## src/rtl/and_pair_sched.sv

```systemverilog
// Two-operand launch/capture scheduler: holds A and B until both have arrived, waits
// B_DELAY alignment cycles, then captures A&B into a registered valid/ready output.
module and_pair_sched #(
  parameter int unsigned WIDTH   = 1,
  parameter int unsigned B_DELAY = 1,
  parameter int unsigned CNT_W   = 8
) (
  input  logic             clk,
  input  logic             rst_n,
  input  logic             a_valid,
  output logic             a_ready,
  input  logic [WIDTH-1:0] a_data,
  input  logic             b_valid,
  output logic             b_ready,
  input  logic [WIDTH-1:0] b_data,
  output logic             out_valid,
  input  logic             out_ready,
  output logic [WIDTH-1:0] out_data,
  output logic [CNT_W-1:0] pair_cnt,
  output logic             busy
);

  if (B_DELAY > 7) begin : g_bad_b_delay
    $error("and_pair_sched: B_DELAY must be within 0..7");
  end

  localparam logic [2:0] DlyInit = 3'(B_DELAY);

  typedef enum logic [1:0] {
    StIdle  = 2'd0,
    StHaveA = 2'd1,
    StHaveB = 2'd2,
    StAlign = 2'd3
  } state_e;

  state_e           state_q, state_d;
  logic [2:0]       dly_q, dly_d;
  logic [WIDTH-1:0] a_q, a_d;
  logic [WIDTH-1:0] b_q, b_d;
  logic             out_valid_q, out_valid_d;
  logic [WIDTH-1:0] out_data_q, out_data_d;
  logic [CNT_W-1:0] pair_cnt_q, pair_cnt_d;

  logic a_acc;
  logic b_acc;
  logic fire;

  assign a_acc = a_valid & a_ready;
  assign b_acc = b_valid & b_ready;

  // A result may be captured when alignment is done and the output slot is free or draining.
  assign fire = (state_q == StAlign) && (dly_q == 3'd0) && (!out_valid_q || out_ready);

  // State register
  always_ff @(posedge clk or negedge rst_n) begin
    if (!rst_n) begin
      state_q <= StIdle;
    end else begin
      state_q <= state_d;
    end
  end

  // Next-state logic
  always_comb begin
    state_d = state_q;
    unique case (state_q)
      StIdle: begin
        if (a_acc && b_acc) begin
          state_d = StAlign;
        end else if (a_acc) begin
          state_d = StHaveA;
        end else if (b_acc) begin
          state_d = StHaveB;
        end
      end
      StHaveA: begin
        if (b_acc) state_d = StAlign;
      end
      StHaveB: begin
        if (a_acc) state_d = StAlign;
      end
      StAlign: begin
        if (fire) state_d = StIdle;
      end
      default: state_d = StIdle;
    endcase
  end

  // Output decode: readies depend on state only, never on the incoming valids.
  always_comb begin
    a_ready = 1'b0;
    b_ready = 1'b0;
    unique case (state_q)
      StIdle: begin
        a_ready = 1'b1;
        b_ready = 1'b1;
      end
      StHaveA: b_ready = 1'b1;
      StHaveB: a_ready = 1'b1;
      StAlign: ;
      default: ;
    endcase
    busy = (state_q != StIdle) || out_valid_q;
  end

  // Datapath next-state
  always_comb begin
    a_d         = a_acc ? a_data : a_q;
    b_d         = b_acc ? b_data : b_q;
    dly_d       = dly_q;
    out_valid_d = out_valid_q;
    out_data_d  = out_data_q;
    pair_cnt_d  = pair_cnt_q;

    if (state_q != StAlign && state_d == StAlign) begin
      dly_d = DlyInit;
    end else if (state_q == StAlign && dly_q != 3'd0) begin
      dly_d = dly_q - 3'd1;
    end

    if (out_valid_q && out_ready) begin
      out_valid_d = 1'b0;
    end
    // A fire on the same edge as a drain reloads the slot without a bubble.
    if (fire) begin
      out_valid_d = 1'b1;
      out_data_d  = a_q & b_q;
      pair_cnt_d  = pair_cnt_q + CNT_W'(1);
    end
  end

  always_ff @(posedge clk or negedge rst_n) begin
    if (!rst_n) begin
      a_q         <= '0;
      b_q         <= '0;
      dly_q       <= 3'd0;
      out_valid_q <= 1'b0;
      out_data_q  <= '0;
      pair_cnt_q  <= '0;
    end else begin
      a_q         <= a_d;
      b_q         <= b_d;
      dly_q       <= dly_d;
      out_valid_q <= out_valid_d;
      out_data_q  <= out_data_d;
      pair_cnt_q  <= pair_cnt_d;
    end
  end

  assign out_valid = out_valid_q;
  assign out_data  = out_data_q;
  assign pair_cnt  = pair_cnt_q;

endmodule
```

## config.mk

```make
export PLATFORM = ihp-sg13g2
export DESIGN_NAME = and_pair_sched
export DESIGN_NICKNAME = d
export VERILOG_FILES = /design/src/rtl/and_pair_sched.sv
export SDC_FILE = /design/constraint.sdc
export NUM_CORES = 1
export LEC_CHECK = 0
export BUFFER_PORTS_ARGS = -buffer_cell sg13g2_buf_2
export CAP_MARGIN = 15
export CORE_AREA = 25 25 88 91
export DETAILED_ROUTE_END_ITERATION = 16
export DIE_AREA = 0 0 113 116
export GPL_TIMING_DRIVEN = 0
export PLACE_DENSITY = 0.69
export SYNTH_ARGS = -nofsm -noshare
export SYNTH_HDL_FRONTEND = slang
export SYNTH_SLANG_ARGS = --single-unit
```

## constraint.sdc

```tcl
create_clock -name clk -period 1.41 [get_ports clk]
set_input_delay 0.282 -clock clk [delete_from_list [all_inputs] [get_ports clk]]
set_output_delay 0.282 -clock clk [all_outputs]
set_load 0.02 [all_outputs]
```

==> impl_results.md <==
- Outcome: finished clean
- H-tree depth: 2
- Gpl congestion: 0.4984
- P per Cell Area: 984.9 mW/mm^2
- Final-stage net count: 103
- Vias in the first global route: 586
- Vias/cell: 5.526
- Root Driver: buf_2
- Clk slew on worst S/H paths: 60 ps
- Final Non-Filler Cells: 97
- Fmax: 781.7 MHz
- Clock skew: 12.12 ps
- Avg Inst Size Synth: 20.67 sq um
- Slew HR: 90.93%
- Slew of the pin with the lowest slew margin: 227.4 ps
- Max Slew Vio Count: 0
- CTS tree: done
- Synth cell types: 21
- CP Class: register to register
- Synth Instances: 66
- # clock sinks: 17
- Deepest clock path buffer count: 2
- #FFs+latches synth: 17
- Area contributors post-synth: dfrbpq_1 (61%), xnor2_1 (7.4%), mux2_1 (2.7%)
- Post-Place Cells: 88
- Remaining DRCs: 0
- YS warnings: 1
- Fin util: 40.59%
- Final wirelength: 2.390 mm
- RSZ-0062 raised after global routing: false
- Fin Setup TNS: 0 ps
- Hold Vio Cnt, Final: 0
- Largest net degree at the start of global routing: 9
- Metal2 wire length: 1.374 mm
- Detailed Route Iter0 Violations: 63
- Die footprint: 0.01311 sq mm
- IO Port Bufs: 19
- Final Cycle Share: 90.72%
- First drt pass iteration count: 4
- Endpoint arrival time on the critical path: 1350 ps
- Metal4 wire len: 31 um
- Max-fanout violation count: 0
- Global Route Usage Sum: 2.748%
- Drt wl/cell: 24.64 um
- Die W: 113 um
- CP Launch Type: register
- Initial antenna violation count: 0
- Diodes inserted: 0
- Final setup viols: 0
- Cell Rows: 17
- Critical Path End Type: register
- Detailed Place HPWL: 1.855 mm
- CTS resizes: 0
- First-pass GRT wire length: 3.729 mm
- Mapped Nets: 73
- Synth Flop Type: dfrbpq_1
- Chip height: 116 um
- FF-to-FF path depth: 6
- Maximum VDD drop: 0.004500 V
- Leakage: 156.6 nW
- Synth top cells by count: dfrbpq_1 (17), xnor2_1 (7), nor2_1 (5)
- Fillers: 251
- Hold WC Path Type: input pin to asynchronous set/reset pin
- WL Metal3: 984 um
- Total I/O pin count: 20
- Num CTS Buffers: 5
- Fin crit period: 1279 ps
- Antenna Nets Post-Route: 0
- Layout area overhead: 19.28%
- Starting density of the core: 34.03%
- Share of layout cells above drive strength 1: 28.87%
- Worst-Skew Late Latency: 200 ps
- Max Cap Viol: 0
- Synth Cell Area: 0.001364 sq mm
- Tapcells: 0
- Top cell type's share of synthesized area: 61.04%
- WP data required: 1480 ps
- Core area: 0.004010 sq mm
- GRT overflow: 0
- CP Max Fanout: 8
- Post-synthesis sequential area ratio: 61.04%
- Vias after detailed routing: 536
- Top layer in use: Metal4
- Synth area leader: dfrbpq_1
- Most frequent cell after synthesis: dfrbpq_1
==> where the power goes <==
part	switching [W]	internal [W]
Combinational	0.000224	0.000221
Sequential	0.0000956	0.000872
Clock	0.000113	0.0000768
Total	0.000433	0.00117
==> flip-flops by register name (all words and copies together), names as in the netlist <==
signal	flops
pair_cnt	8
dly_q	3
state_q	2
a_q	1
b_q	1
out_data	1
out_valid	1
==> layer usage <==
metal / up-vias / global-route usage [%]
Metal3: 6 / 4.199
Metal1: 294 / -
Metal5: - / 0
Metal2: 236 / 6.962
Metal4: 0 / 0.1055
==> kinds of logic (layout without fill, tap and decap cells) <==
family / count (synthesis) / after routing / share of synthesized area (%)
buf+inv: 4 / 35 / 2.926
mux: 2 / 2 / 2.660
simple gates: 31 / 31 / 22.21
flops: 17 / 17 / 61.04
xor+xnor: 8 / 8 / 8.511
compound gates: 4 / 4 / 2.660
==> path summary, 6_finish.rpt <==
check	start	slack, ps	to
max in group asynchronous	rst_n	590	dly_q[2]
min in group clk	a_data	280	a_q
worst min-delay path	rst_n	280	pair_cnt[6]
worst min register to register	pair_cnt[7]	280	pair_cnt[7]
worst max register to register	state_q[1]	130	pair_cnt[2]
worst max-delay path	state_q[1]	130	pair_cnt[2]
==> worst max-delay path, stage by stage (launching register included) <==
cell      delay [ps]
dfrbpq_1         260
nand3b_1         150
nor4_2           210
buf_8            140
buf_1            170
nand3_1          130
xnor2_1          110
==> per-stage QoR <==
step | power [W] | worst slack [ps] | area, sq um | hold WS [ps]
global route | 0.001694 | 2.132 | 1628 | 264.1
global placement | 0.001408 | 181.7 | 1537 | 270.4
finish | 0.001603 | 130.8 | 1628 | 277.7
floorplan | 0.001255 | 325.0 | 1364 | 266.3
detailed placement | 0.001430 | -12.46 | 1559 | 271.9
CTS | 0.001620 | 80.32 | 1628 | 276.8
==> timing repair <==
item | CTS | global route
setup buffers | 1 | 0
hold buffers | 0 | 0
pin swaps | 1 | 1
setup endpoints to repair | 3 | 2
==> final cells by class <==
| type | instances | area, sq um | share of cell area (%) |
|---|---|---|---|
| clock buffer | 5 | 45.36 | 2.787 |
| multi-input combinational | 45 | 491.7 | 30.21 |
| timing repair buffer | 23 | 201.4 | 12.37 |
| inverter | 3 | 16.33 | 1.003 |
| sequential | 17 | 832.8 | 51.17 |
| buffer | 1 | 23.59 | 1.449 |
| clock inverter | 3 | 16.33 | 1.003 |
==> layout by cell type, fill, tap and decap left out, types with 2 or more instances in the layout <==
master / Yosys / layout
nor2_1: 5 / 5
buf_1: 0 / 4
nor2b_1: 4 / 4
nand3_1: 4 / 4
and2_1: 2 / 2
xnor2_1: 7 / 7
mux2_1: 2 / 2
nand2b_1: 3 / 3
buf_2: 0 / 24
nand2_1: 4 / 4
inv_1: 3 / 6
o21ai_1: 3 / 3
dfrbpq_1: 17 / 17
nand4_1: 3 / 3
Note: power is estimated with default switching activity, not from simulation.
